`config.mk`:
```
export PLATFORM = ihp-sg13g2
export DESIGN_NAME = lsu_mem_ctrl
export DESIGN_NICKNAME = d
export VERILOG_FILES = /design/src/rtl/lsu_pkg.sv /design/src/rtl/lsu_mem_ctrl_align.sv /design/src/rtl/lsu_mem_ctrl.sv
export SDC_FILE = /design/constraint.sdc
export NUM_CORES = 1
export LEC_CHECK = 0
export BUFFER_PORTS_ARGS = -buffer_cell sg13g2_buf_2
export CAP_MARGIN = 10
export CORE_ASPECT_RATIO = 0.7
export CORE_MARGIN = 20
export CORE_UTILIZATION = 51
export CTS_CLUSTER_SIZE = 5
export DETAILED_ROUTE_END_ITERATION = 10
export PLACE_DENSITY = 0.83
export SYNTH_ARGS = -nofsm -noshare
export SYNTH_HDL_FRONTEND = slang
export SYNTH_SLANG_ARGS = --single-unit
```
`constraint.sdc`:
```
create_clock -name clk -period 1.46 [get_ports clk]
set_clock_uncertainty 0.1 [all_clocks]
set_input_delay 0.146 -clock clk [delete_from_list [all_inputs] [get_ports clk]]
set_output_delay 0.146 -clock clk [all_outputs]
set_load 0.005 [all_outputs]
```
`src/rtl/lsu_pkg.sv`:
```
// Shared types and constants for the load/store controller.
// Holds the funct3 size codes, the FSM state type and the alignment check helper.
package lsu_pkg;

  localparam logic [2:0] F3_B  = 3'b000;
  localparam logic [2:0] F3_H  = 3'b001;
  localparam logic [2:0] F3_W  = 3'b010;
  localparam logic [2:0] F3_BU = 3'b100;
  localparam logic [2:0] F3_HU = 3'b101;

  typedef enum logic [1:0] {
    IDLE   = 2'd0,
    ACCESS = 2'd1,
    RESP   = 2'd2
  } lsu_state_t;

  // Halfwords need an even address and words need a 4-byte-aligned address.
  function automatic logic misaligned(input logic [2:0] funct3, input logic [1:0] addr_lo);
    logic bad;
    bad = 1'b0;
    case (funct3)
      F3_H, F3_HU: bad = addr_lo[0];
      F3_W:        bad = (addr_lo != 2'b00);
      default:     bad = 1'b0;
    endcase
    return bad;
  endfunction

endpackage

```
`src/rtl/lsu_mem_ctrl_align.sv`:
```
// Combinational lane logic: extends load data out of the RAM word and merges
// sub-word store data into the old RAM word for read-modify-write.
module lsu_align
  import lsu_pkg::*;
(
  input  logic [2:0]  funct3,
  input  logic [1:0]  addr_lo,
  input  logic [31:0] spo,
  input  logic [31:0] wdata,
  output logic [31:0] load_data,
  output logic [31:0] store_data
);

  logic [7:0]  byte_sel;
  logic [15:0] half_sel;

  always_comb begin
    byte_sel = spo[8*addr_lo +: 8];
    half_sel = addr_lo[1] ? spo[31:16] : spo[15:0];
  end

  always_comb begin
    load_data = 32'h0;
    case (funct3)
      F3_B:    load_data = {{24{byte_sel[7]}}, byte_sel};
      F3_BU:   load_data = {24'h0, byte_sel};
      F3_H:    load_data = {{16{half_sel[15]}}, half_sel};
      F3_HU:   load_data = {16'h0, half_sel};
      F3_W:    load_data = spo;
      default: load_data = 32'h0;
    endcase
  end

  always_comb begin
    store_data = spo;
    case (funct3)
      F3_B:    store_data[8*addr_lo +: 8] = wdata[7:0];
      F3_H:    begin
        if (addr_lo[1]) store_data[31:16] = wdata[15:0];
        else            store_data[15:0]  = wdata[15:0];
      end
      F3_W:    store_data = wdata;
      default: store_data = spo;
    endcase
  end

endmodule

```
`src/rtl/lsu_mem_ctrl.sv`:
```
// Load/store controller driving the word-wide data_ram port.
// Three-state FSM: accept in IDLE, touch RAM for one ACCESS cycle, present the response in RESP.
module lsu_mem_ctrl
  import lsu_pkg::*;
#(
  parameter logic [31:0] BASE_ADDR  = 32'h0000_0000,
  parameter int unsigned SIZE_BYTES = 1024
) (
  input  logic        clk,
  input  logic        rst_n,
  input  logic        req_valid,
  output logic        req_ready,
  input  logic        req_we,
  input  logic [2:0]  req_funct3,
  input  logic [31:0] req_addr,
  input  logic [31:0] req_wdata,
  output logic        resp_valid,
  input  logic        resp_ready,
  output logic [31:0] resp_rdata,
  output logic        resp_err,
  output logic        ram_we,
  output logic [31:0] ram_a,
  output logic [31:0] ram_d,
  input  logic [31:0] ram_spo,
  output lsu_state_t  dbg_state
);

  // Handshakes: a transfer happens on a rising edge where valid and ready are both high;
  // valid without ready is ignored, and resp_valid holds with stable data until resp_ready.

  lsu_state_t  state, state_next;
  logic        run;
  logic        lat_we;
  logic [2:0]  lat_f3;
  logic [31:0] lat_off;
  logic [1:0]  lat_lo;
  logic [31:0] lat_wdata;
  logic        lat_err;
  logic [31:0] req_off;
  logic        req_bad_f3;
  logic        req_err;
  logic        accept;
  logic [31:0] load_data;
  logic [31:0] store_data;

  // Offset wraps for addresses below the base, so one unsigned compare covers both ends.
  always_comb begin
    req_off    = req_addr - BASE_ADDR;
    req_bad_f3 = req_we ? (req_funct3[2] || (req_funct3[1:0] == 2'b11))
                        : ((req_funct3 == 3'b011) || (req_funct3[2:1] == 2'b11));
    req_err    = req_bad_f3 || misaligned(req_funct3, req_addr[1:0]) ||
                 (req_off >= SIZE_BYTES);
  end

  // run keeps req_ready low during reset even though the state register sits at IDLE.
  assign req_ready  = run && (state == IDLE);
  assign accept     = req_valid && req_ready;
  assign resp_valid = (state == RESP);
  assign dbg_state  = state;

  always_comb begin
    state_next = state;
    ram_we     = 1'b0;
    ram_d      = lat_wdata;
    case (state)
      IDLE:    if (accept) state_next = ACCESS;
      ACCESS: begin
        ram_we     = lat_we && !lat_err;
        ram_d      = store_data;
        state_next = RESP;
      end
      RESP:    if (resp_ready) state_next = IDLE;
      default: state_next = IDLE;
    endcase
  end

  assign ram_a = {2'b00, lat_off[31:2]};

  always_ff @(posedge clk or negedge rst_n) begin
    if (!rst_n) begin
      state <= IDLE;
      run   <= 1'b0;
    end else begin
      state <= state_next;
      run   <= 1'b1;
    end
  end

  always_ff @(posedge clk or negedge rst_n) begin
    if (!rst_n) begin
      lat_we    <= 1'b0;
      lat_f3    <= 3'b000;
      lat_off   <= 32'h0;
      lat_lo    <= 2'b00;
      lat_wdata <= 32'h0;
      lat_err   <= 1'b0;
    end else if (accept) begin
      lat_we    <= req_we;
      lat_f3    <= req_funct3;
      lat_off   <= req_off;
      lat_lo    <= req_addr[1:0];
      lat_wdata <= req_wdata;
      lat_err   <= req_err;
    end
  end

  always_ff @(posedge clk or negedge rst_n) begin
    if (!rst_n) begin
      resp_rdata <= 32'h0;
      resp_err   <= 1'b0;
    end else if (state == ACCESS) begin
      resp_rdata <= (lat_err || lat_we) ? 32'h0 : load_data;
      resp_err   <= lat_err;
    end
  end

  lsu_align u_align (
    .funct3     (lat_f3),
    .addr_lo    (lat_lo),
    .spo        (ram_spo),
    .wdata      (lat_wdata),
    .load_data  (load_data),
    .store_data (store_data)
  );

endmodule

```
==> parameters.txt, run 1 <==
Parameter                              Value

Run status
  Result of the run    finished, violations left
  Violated checks    max-fanout violations, negative setup slack

Final layout
  Post-layout instance count excluding filler cells    852
  Number of inserted diodes    0
  Register area    0.00516 mm^2
  Area growth, synth to finish    50.6%
  Area of all placed cells without fillers    0.0142 mm^2
  Fraction of layout instances using a drive strength above 1    34.2%
  Fin nets    951
  Area of the multi-input gates    0.00382 mm^2
  Final-layout fill cell count    between 500 and 600

Global routing
  Wire length of the first global-routing pass    around 45 mm
  GRT Overall Usage    13.0%
  Initial antenna violation count    0
  Total overflow reported by the global router    0
  Vias in the first global route    5553
  Maximum number of pins on one net before global-route repair    17

Critical path
  Critical Path RT    1210 ps
  Kind of critical path    flip-flop to primary output
  Startpoint types    flip-flop
  CP Data Arrival Time    about 1300 ps
  Crit Path Max Fanout    8
  Kind of end point of the critical path    primary output

Clock tree
  Clock latency of the later-clocked register in the worst-skew pair    roughly 300 ps
  Clock transition at the registers of the reported paths    roughly 30 ps
  Clock Root Buffer    sg13g2_buf_8
  Longest Clk Path Bufs    2
  CTS H-tree lvls    4
  Sink count of the clock tree    105
  CTS tree    built
  Num CTS Buffers    17

Routing
  Total vias in the final route    around 5700
  Post-detailed-routing wire length    31.4 mm
  Detailed Routing Iterations Pass 1    5
  DR vias/cell    6.70
  Avg WL per Cell    36.8 um
  DRC viols    0
  Starting DRC count in detailed routing    534
  Number of antenna-violating nets in the routed design    0

Synthesis
  Biggest area contributors in the synthesized netlist    sg13g2_dfrbpq_1, sg13g2_mux2_1, sg13g2_a22oi_1
  Synthesized area    0.00942 mm^2
  Register area share after synthesis    54.6%
  Area fraction of the dominant cell type after synthesis    54.6%
  Most common cell in the synthesized netlist    sg13g2_dfrbpq_1
  Predominant post-synthesis flop cell    sg13g2_dfrbpq_1
  Synth warn    1
  Synth area leader    sg13g2_dfrbpq_1
  List of most frequent post-synthesis cells    sg13g2_dfrbpq_1, sg13g2_mux2_1, sg13g2_a22oi_1, sg13g2_nand2_1, sg13g2_o21ai_1
  Number of library cell types mapped by synthesis    35
  FF+latch count, synth    around 110
  Syn avg cell area    19.2 um^2
  Cell count after synthesis    490

Placement
  Worst slack, placed    slightly below 90 ps
  Final HPWL from detailed placement    21.3 mm
  Post-Place Cells    721
  Post-DP Area    roughly 0.011 mm^2
  Gpl congestion    0.607
  Number of buffers inserted by port buffering    203

Timing
  Max transition margin    87.2%
  Final worst-path cycle share    108%
  Sum of negative setup slack    -2390 ps
  Slew at the pin with the worst max-slew slack    321 ps
  Hold Vio Cnt, Final    0
  Fmax    around 640 MHz
  Max-fanout violation count    1
  Max-slew violations    0
  Time the final worst path needs with I/O delays and setup    ~1600 ps
  Post-route setup slack    -113 ps
  Setup Viol. Count Final    32
  RSZ-0062 raised after global routing    true

Floorplan
  Die area    0.0311 mm^2
  Tap Cells    0
  Initial core utilization    53.0%
  Row count    29
  Placeable Area    0.0178 mm^2
  Die Wd    202 um
  I/O pin total    206
  Die extent in y    ~150 um

Power and ir drop
  Maximum VDD drop    12400 uV
  Total Power    about 9600 uW
  Leak pwr    0.384 uW
  Cell Pwr Density    about 670 mW/mm^2

Flow run
  Max-capacitance violation count    0

Worst hold path
  Hold Crit Class    primary input to flip-flop
[where the power goes]
part / internal [uW] / switching (uW)
combinational: 1180 / 981
sequential: 4570 / 341
clock: 1650 / 846
total: 7400 / 2170
[stage by stage]
| step | hold WS (ps) | util [%] |
|---|---|---|
| floorplan | 142 | - |
| global placement | 204 | 64.5 |
| detailed placement | 210 | 64.6 |
| CTS | 9.81 | 78.5 |
| global route | 33.5 | 79.8 |
| finish | 35.8 | 79.8 |
[path summary, 6_finish.rpt]
path | end | slack, ps | depth (start not counted) | startpoint
hold reg to reg | lat_off[3] | 210 | 1 | lat_off[3]
setup / recovery | ram_d[10] | -110 | 8 | lat_f3[1]
setup reg to reg | resp_rdata[12] | 50 | 8 | lat_f3[1]
max in group asynchronous | lat_wdata[21] | 280 | 5 | rst_n
min in group asynchronous | lat_off[15] | 360 | 2 | rst_n
hold / removal | resp_rdata[9] | 40 | 3 | ram_spo[9]
[registers in the layout, indices dropped and copies added, names as in the netlist]
register    cells
dbg_state       2
lat_err         1
lat_f3          3
lat_off        32
lat_wdata      32
lat_we          1
resp_err        1
resp_rdata     32
run             1
[kinds of logic after synthesis]
logic type	count (synthesis)	synth area share [%]
compound gates	130	14.6
flops	105	54.6
other cells	2	0.154
buf+inv	69	5.57
mux	77	15.3
simple gates	107	9.83
[worst max-delay path, cell delays in order, from the launching register on]
cell and delay [ps]:
sg13g2_dfrbpq_2 250, sg13g2_nor2b_2 180, sg13g2_buf_1 100, sg13g2_a21oi_1 40, sg13g2_o21ai_1 110, sg13g2_buf_4 150, sg13g2_nand2_1 60, sg13g2_nand2_1 50
sg13g2_buf_2 100
[what timing repair did]
action / 4_1_cts / 5_1_grt
gates resized for setup: 28 / 38
hold buffers: 94 / 0
setup buffers: 10 / 3
cloned: 0 / 0
endpoints found under the setup margin: 32 / 94
pin swaps: 10 / 25
endpoints found under the hold margin: 94 / 0
[cells in the final DEF (no fill, tap or decap), types with 2 or more instances in the layout]
cell,instances
sg13g2_dfrbpq_1,98
sg13g2_tielo,2
sg13g2_nand2_2,9
sg13g2_buf_2,213
sg13g2_nor2b_2,3
sg13g2_a21oi_1,3
sg13g2_nor4_1,5
sg13g2_mux4_1,2
sg13g2_nand2b_1,3
sg13g2_o21ai_1,41
sg13g2_nor2_2,6
sg13g2_buf_4,10
sg13g2_nand2_1,46
sg13g2_nor4_2,2
sg13g2_and2_1,9
sg13g2_and2_2,2
sg13g2_nand2b_2,3
sg13g2_buf_16,16
sg13g2_inv_1,33
sg13g2_buf_8,12
sg13g2_dlygate4sd3_1,94
sg13g2_mux2_1,75
sg13g2_a21oi_2,4
sg13g2_or2_1,2
sg13g2_a22oi_1,72
sg13g2_dfrbpq_2,7
sg13g2_nor2b_1,8
sg13g2_buf_1,50
sg13g2_nor3_1,3
sg13g2_a221oi_1,9
[cell type report]
type / count / area share (%)
tie: 3 / 0.153
clock inverter: 7 / 0.269
timing repair buffer: 378 / 29.9
clock buffer: 17 / 5.28
sequential: 105 / 36.4
multi-input combinational: 314 / 27.0
inverter: 28 / 1.13
[routing by layer]
| layer | share of wire (%) | global-route usage [%] | wire length [um] |
|---|---|---|---|
| Metal5 | 0.74 | 0 | 231 |
| Metal2 | 50 | 33.7 | 15700 |
| Metal3 | 41 | 19.3 | 12800 |
| Metal4 | 8.5 | 0.934 | 2680 |
No activity file was read; power rests on OpenSTA's default activity.
==> inputs of run 2 (changes only) <==
REMOVE_ABC_BUFFERS = 1   (was default)
SKIP_LAST_GASP = 1   (was default)
clock period = 1.5 ns   (was 1.46 ns; I/O delays follow)
==> run 2 against run 1 <==
Net effect: the run still ends with max-fanout violations, negative setup slack unresolved; design area down 1.5%; core utilization down 1.2 points; register-to-register slack worse by 80 ps; combinational power about the same; hold slack worse by 8.9 ps; sequential share of layout area up 0.54 points; global-route usage up 0.32 points; die area unchanged; total power down 1.5%; non-clock buffer count down 6; first-iteration DRC count up 41%; critical path type unchanged; highest routed layer unchanged.
==> parameters.txt, run 2 (synthesized netlist as in run 1, its figures left out) <==
Parameter                              Value

Clock tree
  CTS tree    built
  Num CTS Buffers    17 (unchanged)
  CTS H-tree lvls    4 (unchanged)
  Sink count of the clock tree    105 (unchanged)
  Clock latency of the later-clocked register in the worst-skew pair    300 ps (about the same)
  Clock transition at the registers of the reported paths    30 ps (about the same)
  Longest Clk Path Bufs    2 (unchanged)
  Clock Root Buffer    sg13g2_buf_8

Power and ir drop
  Net Switching    2220 uW (+2.3%)
  Switching share of power    23.5% (+0.89 points)
  Internal Power    7200 uW (-2.6%)
  Cell Pwr Density    674 mW/mm^2 (about the same)
  Clock network power share    25.9% (-0.2 points)
  Sequential fraction of design power    50.8% (-0.5 points)
  Total Power    9420 uW (-1.5%)
  Comb power frac    23.3% (+0.7 points)
  Maximum VDD drop    8200 uV (-34%)
  Leak pwr    0.396 uW (+3.1%)

Placement
  Post-Place Cells    718 (-0.42%)
  Final HPWL from detailed placement    21.8 mm (+2.6%)
  Gpl congestion    0.583 (-3.8%)
  Post-DP Area    0.0114 mm^2 (-0.46%)
  Number of buffers inserted by port buffering    203 (unchanged)

Timing
  Max-fanout violation count    1 (unchanged)
  Slew at the pin with the worst max-slew slack    329 ps (+7.88 ps)
  Final worst-path cycle share    112%
  Max-slew violations    0 (unchanged)
  Fmax    593 MHz
  Hold Vio Cnt, Final    0 (unchanged)
  Time the final worst path needs with I/O delays and setup    roughly 1700 ps
  Max transition margin    86.9% (-0.31 points)
  RSZ-0062 raised after global routing    true
  Post-route setup slack    -185 ps (-72.0 ps)
  Setup Viol. Count Final    31 (-3.1%)

Global routing
  GRT Overall Usage    13.4% (+0.32 points)
  Initial antenna violation count    0 (unchanged)
  Total overflow reported by the global router    0 (unchanged)
  Vias in the first global route    5727 (+3.1%)
  Wire length of the first global-routing pass    46.0 mm (+3.3%)
  Maximum number of pins on one net before global-route repair    17 (unchanged)

Critical path
  Crit Reg-Reg Startpoint    lat_f3[0]
  Startpoint types    flip-flop
  Kind of critical path    flip-flop to primary output
  Setup slack on the worst flop-to-flop path    -30 ps (-80 ps)
  Endpoint of the worst-slack reg-to-reg timing path    resp_rdata[3]
  Critical Path RT    1250 ps (+40 ps)
  Crit Path Max Fanout    7 (-1)
  Worst R2R Path Depth    8 (unchanged)
  Kind of end point of the critical path    primary output
  CP Data Arrival Time    1440 ps (+110 ps)

Final layout
  Fraction of layout instances using a drive strength above 1    33.0% (-1.2 points)
  Number of inserted diodes    0 (unchanged)
  Registers with the most flip-flops    lat_off: 32 flops, lat_wdata: 32 flops, resp_rdata: 32 flops
  Post-layout instance count excluding filler cells    846 (-0.70%)
  Area growth, synth to finish    48.4%
  Leading cell type in the layout, fill and taps excluded    sg13g2_buf_2
  Fin nets    945 (-0.63%)
  Area of all placed cells without fillers    0.0140 mm^2 (-1.5%)
  Top library cells by usage in the layout, fill and taps aside    sg13g2_buf_2, sg13g2_dfrbpq_1, sg13g2_dlygate4sd3_1

Flow run
  Max-capacitance violation count    0 (unchanged)

Routing
  Avg WL per Cell    39.8 um (+8.1%)
  Post-detailed-routing wire length    33.7 mm (+7.3%)
  Detailed Routing Iterations Pass 1    7 (+2)
  DRC viols    0 (unchanged)
  Number of antenna-violating nets in the routed design    0 (unchanged)
  DR vias/cell    7.12 (+6.2%)
  Total vias in the final route    6021 (+5.4%)
  Starting DRC count in detailed routing    751 (+41%)

Worst hold path
  Hold Crit Class    primary input to flip-flop
  Worst Hold Endpoint    resp_rdata[8]
  Hold Crit Depth    3 (unchanged)
  Beginning of the worst hold path    ram_spo[8]

Floorplan
  Row count    29 (unchanged)
  Die extent in y    154 um (unchanged)
  I/O pin total    206 (unchanged)
  Tap Cells    0 (unchanged)
  Die Wd    202 um (unchanged)
  Placeable Area    0.0178 mm^2 (unchanged)
  Initial core utilization    53.0% (unchanged)
  Die area    0.0311 mm^2 (unchanged)

Run status
  Violated checks    max-fanout violations, negative setup slack
  Result of the run    finished, violations left
[run 2: changes by cell type in the layout (fill, tap and decap cells not counted), moves of 3 or more]
cell,previous run,this run
sg13g2_buf_1,50,53
sg13g2_buf_2,213,218
sg13g2_buf_4,10,5
sg13g2_dlygate4sd3_1,94,85
sg13g2_nand2_1,46,53
sg13g2_nand2_2,9,2
[run 2: worst max path at each step]
| stage | cells past startpoint | slack (ps) | to | from |
|---|---|---|---|---|
| finish | 8 | -190 | ram_d[30] | lat_f3[0] |
| global route | 8 | -220 | ram_d[30] | lat_f3[0] |
| CTS | 7 | -40 | ram_d[7] | lat_f3[0] |
| detailed placement | 7 | 100 | ram_d[22] | lat_off[1] |
| global placement | 7 | 180 | resp_rdata[14] | dbg_state[1] |
| floorplan | 3 | -500 | lat_err | dbg_state[1] |
[run 2: layout make-up]
type / count / area [um^2]
fill: 601 / 3810
tie: 3 / 21.8
sequential: 105 / 5160
timing repair buffer: 372 / 4080
clock buffer: 17 / 749
clock inverter: 7 / 38.1
multi-input combinational: 314 / 3780
inverter: 28 / 154
[run 2: power by group through the flow]
stage	clock network (uW)	logic, uW	registers [uW]
2_1_floorplan	0	851	4670
3_3_place_gp	0	1640	4740
3_5_place_dp	0	1690	4770
4_1_cts	2430	1930	4740
5_1_grt	2530	2310	4820
6_report	2440	2190	4790
[run 2: critical path, stage by stage (launching register included)]
cell	delay (ps)
sg13g2_dfrbpq_2	230
sg13g2_buf_2	120
sg13g2_nor2b_2	70
sg13g2_buf_8	90
sg13g2_a22oi_1	120
sg13g2_inv_1	100
sg13g2_a22oi_1	160
sg13g2_o21ai_1	130
sg13g2_buf_2	110
[run 2: timing repair]
item / CTS / global route
resized for setup: 27 / 21
hold buffers: 85 / 0
setup buffers: 11 / 9
endpoints found under the setup margin: 32 / 35
pin swaps: 7 / 19
hold endpoints to repair: 85 / 0
[run 2: routing by layer]
layer | vias up | routed length (um) | global-route usage (%)
Metal1 | 2554 | - | -
Metal2 | 2784 | 15300 | 33.6
Metal3 | 594 | 12900 | 19.1
Metal4 | 89 | 4970 | 2.89
Metal5 | - | 568 | 0
[run 2: per-stage QoR]
| step | util, % | worst slack, ps | TNS [ps] | hold WS [ps] |
|---|---|---|---|---|
| 2_1_floorplan | - | -505 | -39680 | 146 |
| 3_3_place_gp | 64.3 | 175 | 0 | 207 |
| 3_5_place_dp | 64.3 | 97.3 | 0 | 208 |
| 4_1_cts | 77.6 | -35.9 | -311 | 1.80 |
| 5_1_grt | 78.6 | -217 | -2960 | 9.97 |
| 6_report | 78.6 | -185 | -1790 | 26.9 |
==> inputs of run 3 (changes only) <==
BUFFER_PORTS_ARGS = -buffer_cell sg13g2_buf_1   (was -buffer_cell sg13g2_buf_2)
==> run 3 against run 2 <==
Net effect: the run still ends with max-fanout violations, negative setup slack unresolved; die area unchanged; global-route usage decreased by 0.38 points; core utilization decreased by 1.4 points; via count decreased by 0.71%; wire length decreased by 2.8%; critical path depth increased by 1.
==> parameters.txt, run 3 (synthesized netlist as in run 1, its figures left out) <==
Parameter                              Value

Global routing
  Maximum number of pins on one net before global-route repair    17 (unchanged)
  GR Metal2 Demand/Resource    32.3% (-1.3 points)
  Vias in the first global route    5744 (+0.30%)
  Grt Metal4 use    2.56% (-0.33 points)
  Global routing Metal3 resource utilization    18.8% (-0.28 points)
  Total overflow reported by the global router    0 (unchanged)
  Global routing's busiest layer    Metal2
  Wire length of the first global-routing pass    45.1 mm (-1.9%)
  Initial antenna violation count    0 (unchanged)
  GRT Overall Usage    13.0% (-0.38 points)

Timing
  Time the final worst path needs with I/O delays and setup    1650 ps (-37.8 ps)
  Max-slew violations    0 (unchanged)
  Post-route setup slack    -147 ps (+37.8 ps)
  Fmax    607 MHz (+2.3%)
  Final worst-path cycle share    110% (-2.5 points)
  Hold Vio Cnt, Final    0 (unchanged)
  RSZ-0062 raised after global routing    true
  Hold Worst Slack    60.0 ps (+33.1 ps)
  Max transition margin    85.5% (-1.4 points)
  Max-fanout violation count    1 (unchanged)
  Slew at the pin with the worst max-slew slack    364 ps (+35.3 ps)
  Setup Viol. Count Final    49 (+58%)

Floorplan
  Die extent in y    154 um (unchanged)
  Row count    29 (unchanged)
  Die area    0.0311 mm^2 (unchanged)
  I/O pin total    206 (unchanged)
  Tap Cells    0 (unchanged)
  Die Wd    202 um (unchanged)
  Placeable Area    0.0178 mm^2 (unchanged)
  Initial core utilization    53.0% (unchanged)

Routing
  Total vias in the final route    5978 (-0.71%)
  DRC viols    0 (unchanged)
  Number of antenna-violating nets in the routed design    0 (unchanged)
  Post-detailed-routing wire length    32.7 mm (-2.8%)
  DR vias/cell    6.94 (-2.6%)
  Avg WL per Cell    38.0 um (-4.7%)
  Detailed Routing Iterations Pass 1    5 (-2)
  Starting DRC count in detailed routing    812 (+8.1%)

Clock tree
  Num CTS Buffers    17 (unchanged)
  CTS H-tree lvls    4 (unchanged)
  Clock Root Buffer    sg13g2_buf_8
  Longest Clk Path Bufs    2 (unchanged)
  CTS tree    built
  Sink count of the clock tree    105 (unchanged)
  Clock transition at the registers of the reported paths    30 ps (about the same)
  Clock latency of the later-clocked register in the worst-skew pair    290 ps (about the same)

Power and ir drop
  Cell Pwr Density    677 mW/mm^2 (+0.44%)
  Maximum VDD drop    13000 uV (+59%)
  Leak pwr    0.395 uW (-0.30%)

Worst hold path
  Hold Crit Class    primary input to flip-flop
  Beginning of the worst hold path    ram_spo[8]
  Hold Crit Depth    3 (unchanged)
  Worst Hold Endpoint    resp_rdata[8]

Final layout
  Fraction of layout instances using a drive strength above 1    10.4% (-23 points)
  Registers with the most flip-flops    lat_off: 32 flops, lat_wdata: 32 flops, resp_rdata: 32 flops
  Area growth, synth to finish    45.8%
  Area of all placed cells without fillers    0.0137 mm^2 (-1.8%)
  Final-layout fill cell count    635 (+5.7%)
  Number of inserted diodes    0 (unchanged)
  Post-layout instance count excluding filler cells    862 (+1.9%)
  Top library cells by usage in the layout, fill and taps aside    sg13g2_buf_1, sg13g2_dfrbpq_1, sg13g2_dlygate4sd3_1
  Leading cell type in the layout, fill and taps excluded    sg13g2_buf_1
  Fin nets    961 (+1.7%)

Critical path
  Startpoint types    flip-flop
  Worst setup path start    lat_f3[0]
  Slowest library cell on the worst path    sg13g2_dfrbpq_2
  Cells along the critical path    buf_8 -> nor2b_2 -> buf_1 -> nand2b_2 -> nand2_2 -> buf_8 -> a22oi_1 -> o21ai_1 -> buf_2
  Setup slack on the worst flop-to-flop path    -80 ps (-50 ps)
  Critical Path RT    1250 ps (about the same)
  Crit path top cell by count    sg13g2_buf_8
  Kind of critical path    flip-flop to primary output
  CP Data Arrival Time    1400 ps (-40 ps)
  Endpoint of the worst-slack reg-to-reg timing path    resp_rdata[15]
  Kind of end point of the critical path    primary output
  Crit Path Max Fanout    7 (unchanged)
  CP max stage delay    240 ps (about the same)
  Worst R2R Path Depth    10 (+2)
  Crit Reg-Reg Startpoint    lat_f3[0]

Placement
  Post-DP Area    0.0111 mm^2 (-2.9%)
  Number of buffers inserted by port buffering    203 (unchanged)
  Worst slack, placed    26.9 ps (-70.3 ps)
  Gpl congestion    0.583 (about the same)
  Final HPWL from detailed placement    21.6 mm (-1.0%)
  Post-Place Cells    725 (+0.97%)

Run status
  Result of the run    finished, violations left
  Violated checks    max-fanout violations, negative setup slack

Flow run
  Max-capacitance violation count    0 (unchanged)
[run 3: changes by cell type in the layout (fill, tap and decap cells not counted), sizes merged]
cell and delta:
buf +19, dlygate4sd3 -3
[run 3: cell type report]
type / count / area (um^2) / area share (%)
repair buffers: 388 / 3830 / 27.9
inverters: 28 / 158 / 1.15
clock buffers: 17 / 749 / 5.46
clock inverters: 7 / 38.1 / 0.278
flip-flops and latches: 105 / 5150 / 37.5
multi-input cells: 314 / 3780 / 27.5
tie cells: 3 / 21.8 / 0.159
[run 3: layer usage]
metal,wire (um),vias up
Metal1,-,2595
Metal2,14600,2735
Metal3,13000,603
Metal4,4880,45
Metal5,271,-
[run 3: critical path, delay by kind of cell (launching register included)]
family | cells | cell delay, ps
AOI/OAI and AO/OA | 2 | 240
DFF | 1 | 240
and+or+nand+nor | 3 | 220
buffers and inverters | 4 | 410
[run 3: power breakdown]
group          switching [uW]  internal [uW]
sequential                325           4440
combinational            1010           1040
clock                     862           1610
[run 3: metrics by stage]
stage                     setup TNS [ps]  utilization, %  power [uW]
after floorplan                   -39680               -        5520
after global placement                 0            62.4        6240
after detailed placement               0            62.4        6310
after CTS                          -38.1            76.2        9010
after global routing               -5640            77.2        9550
final                              -3640            77.2        9300
[run 3: worst max path at each step]
stage | depth (start not counted) | slack, ps | endpoint
finish | 9 | -150 | ram_d[30]
global route | 9 | -190 | ram_d[30]
CTS | 7 | -10 | ram_d[23]
detailed placement | 5 | 30 | ram_d[19]
global placement | 5 | 170 | ram_d[22]
floorplan | 3 | -500 | lat_err
[run 3: repair_timing]
| action | 4_1_cts | 5_1_grt |
|---|---|---|
| pin swaps | 8 | 16 |
| hold buffers | 82 | 0 |
| cloned | 0 | 0 |
| gates resized for setup | 23 | 35 |
| endpoints found under the hold margin | 82 | 0 |
| setup endpoints to repair | 32 | 54 |
| setup buffers | 29 | 3 |
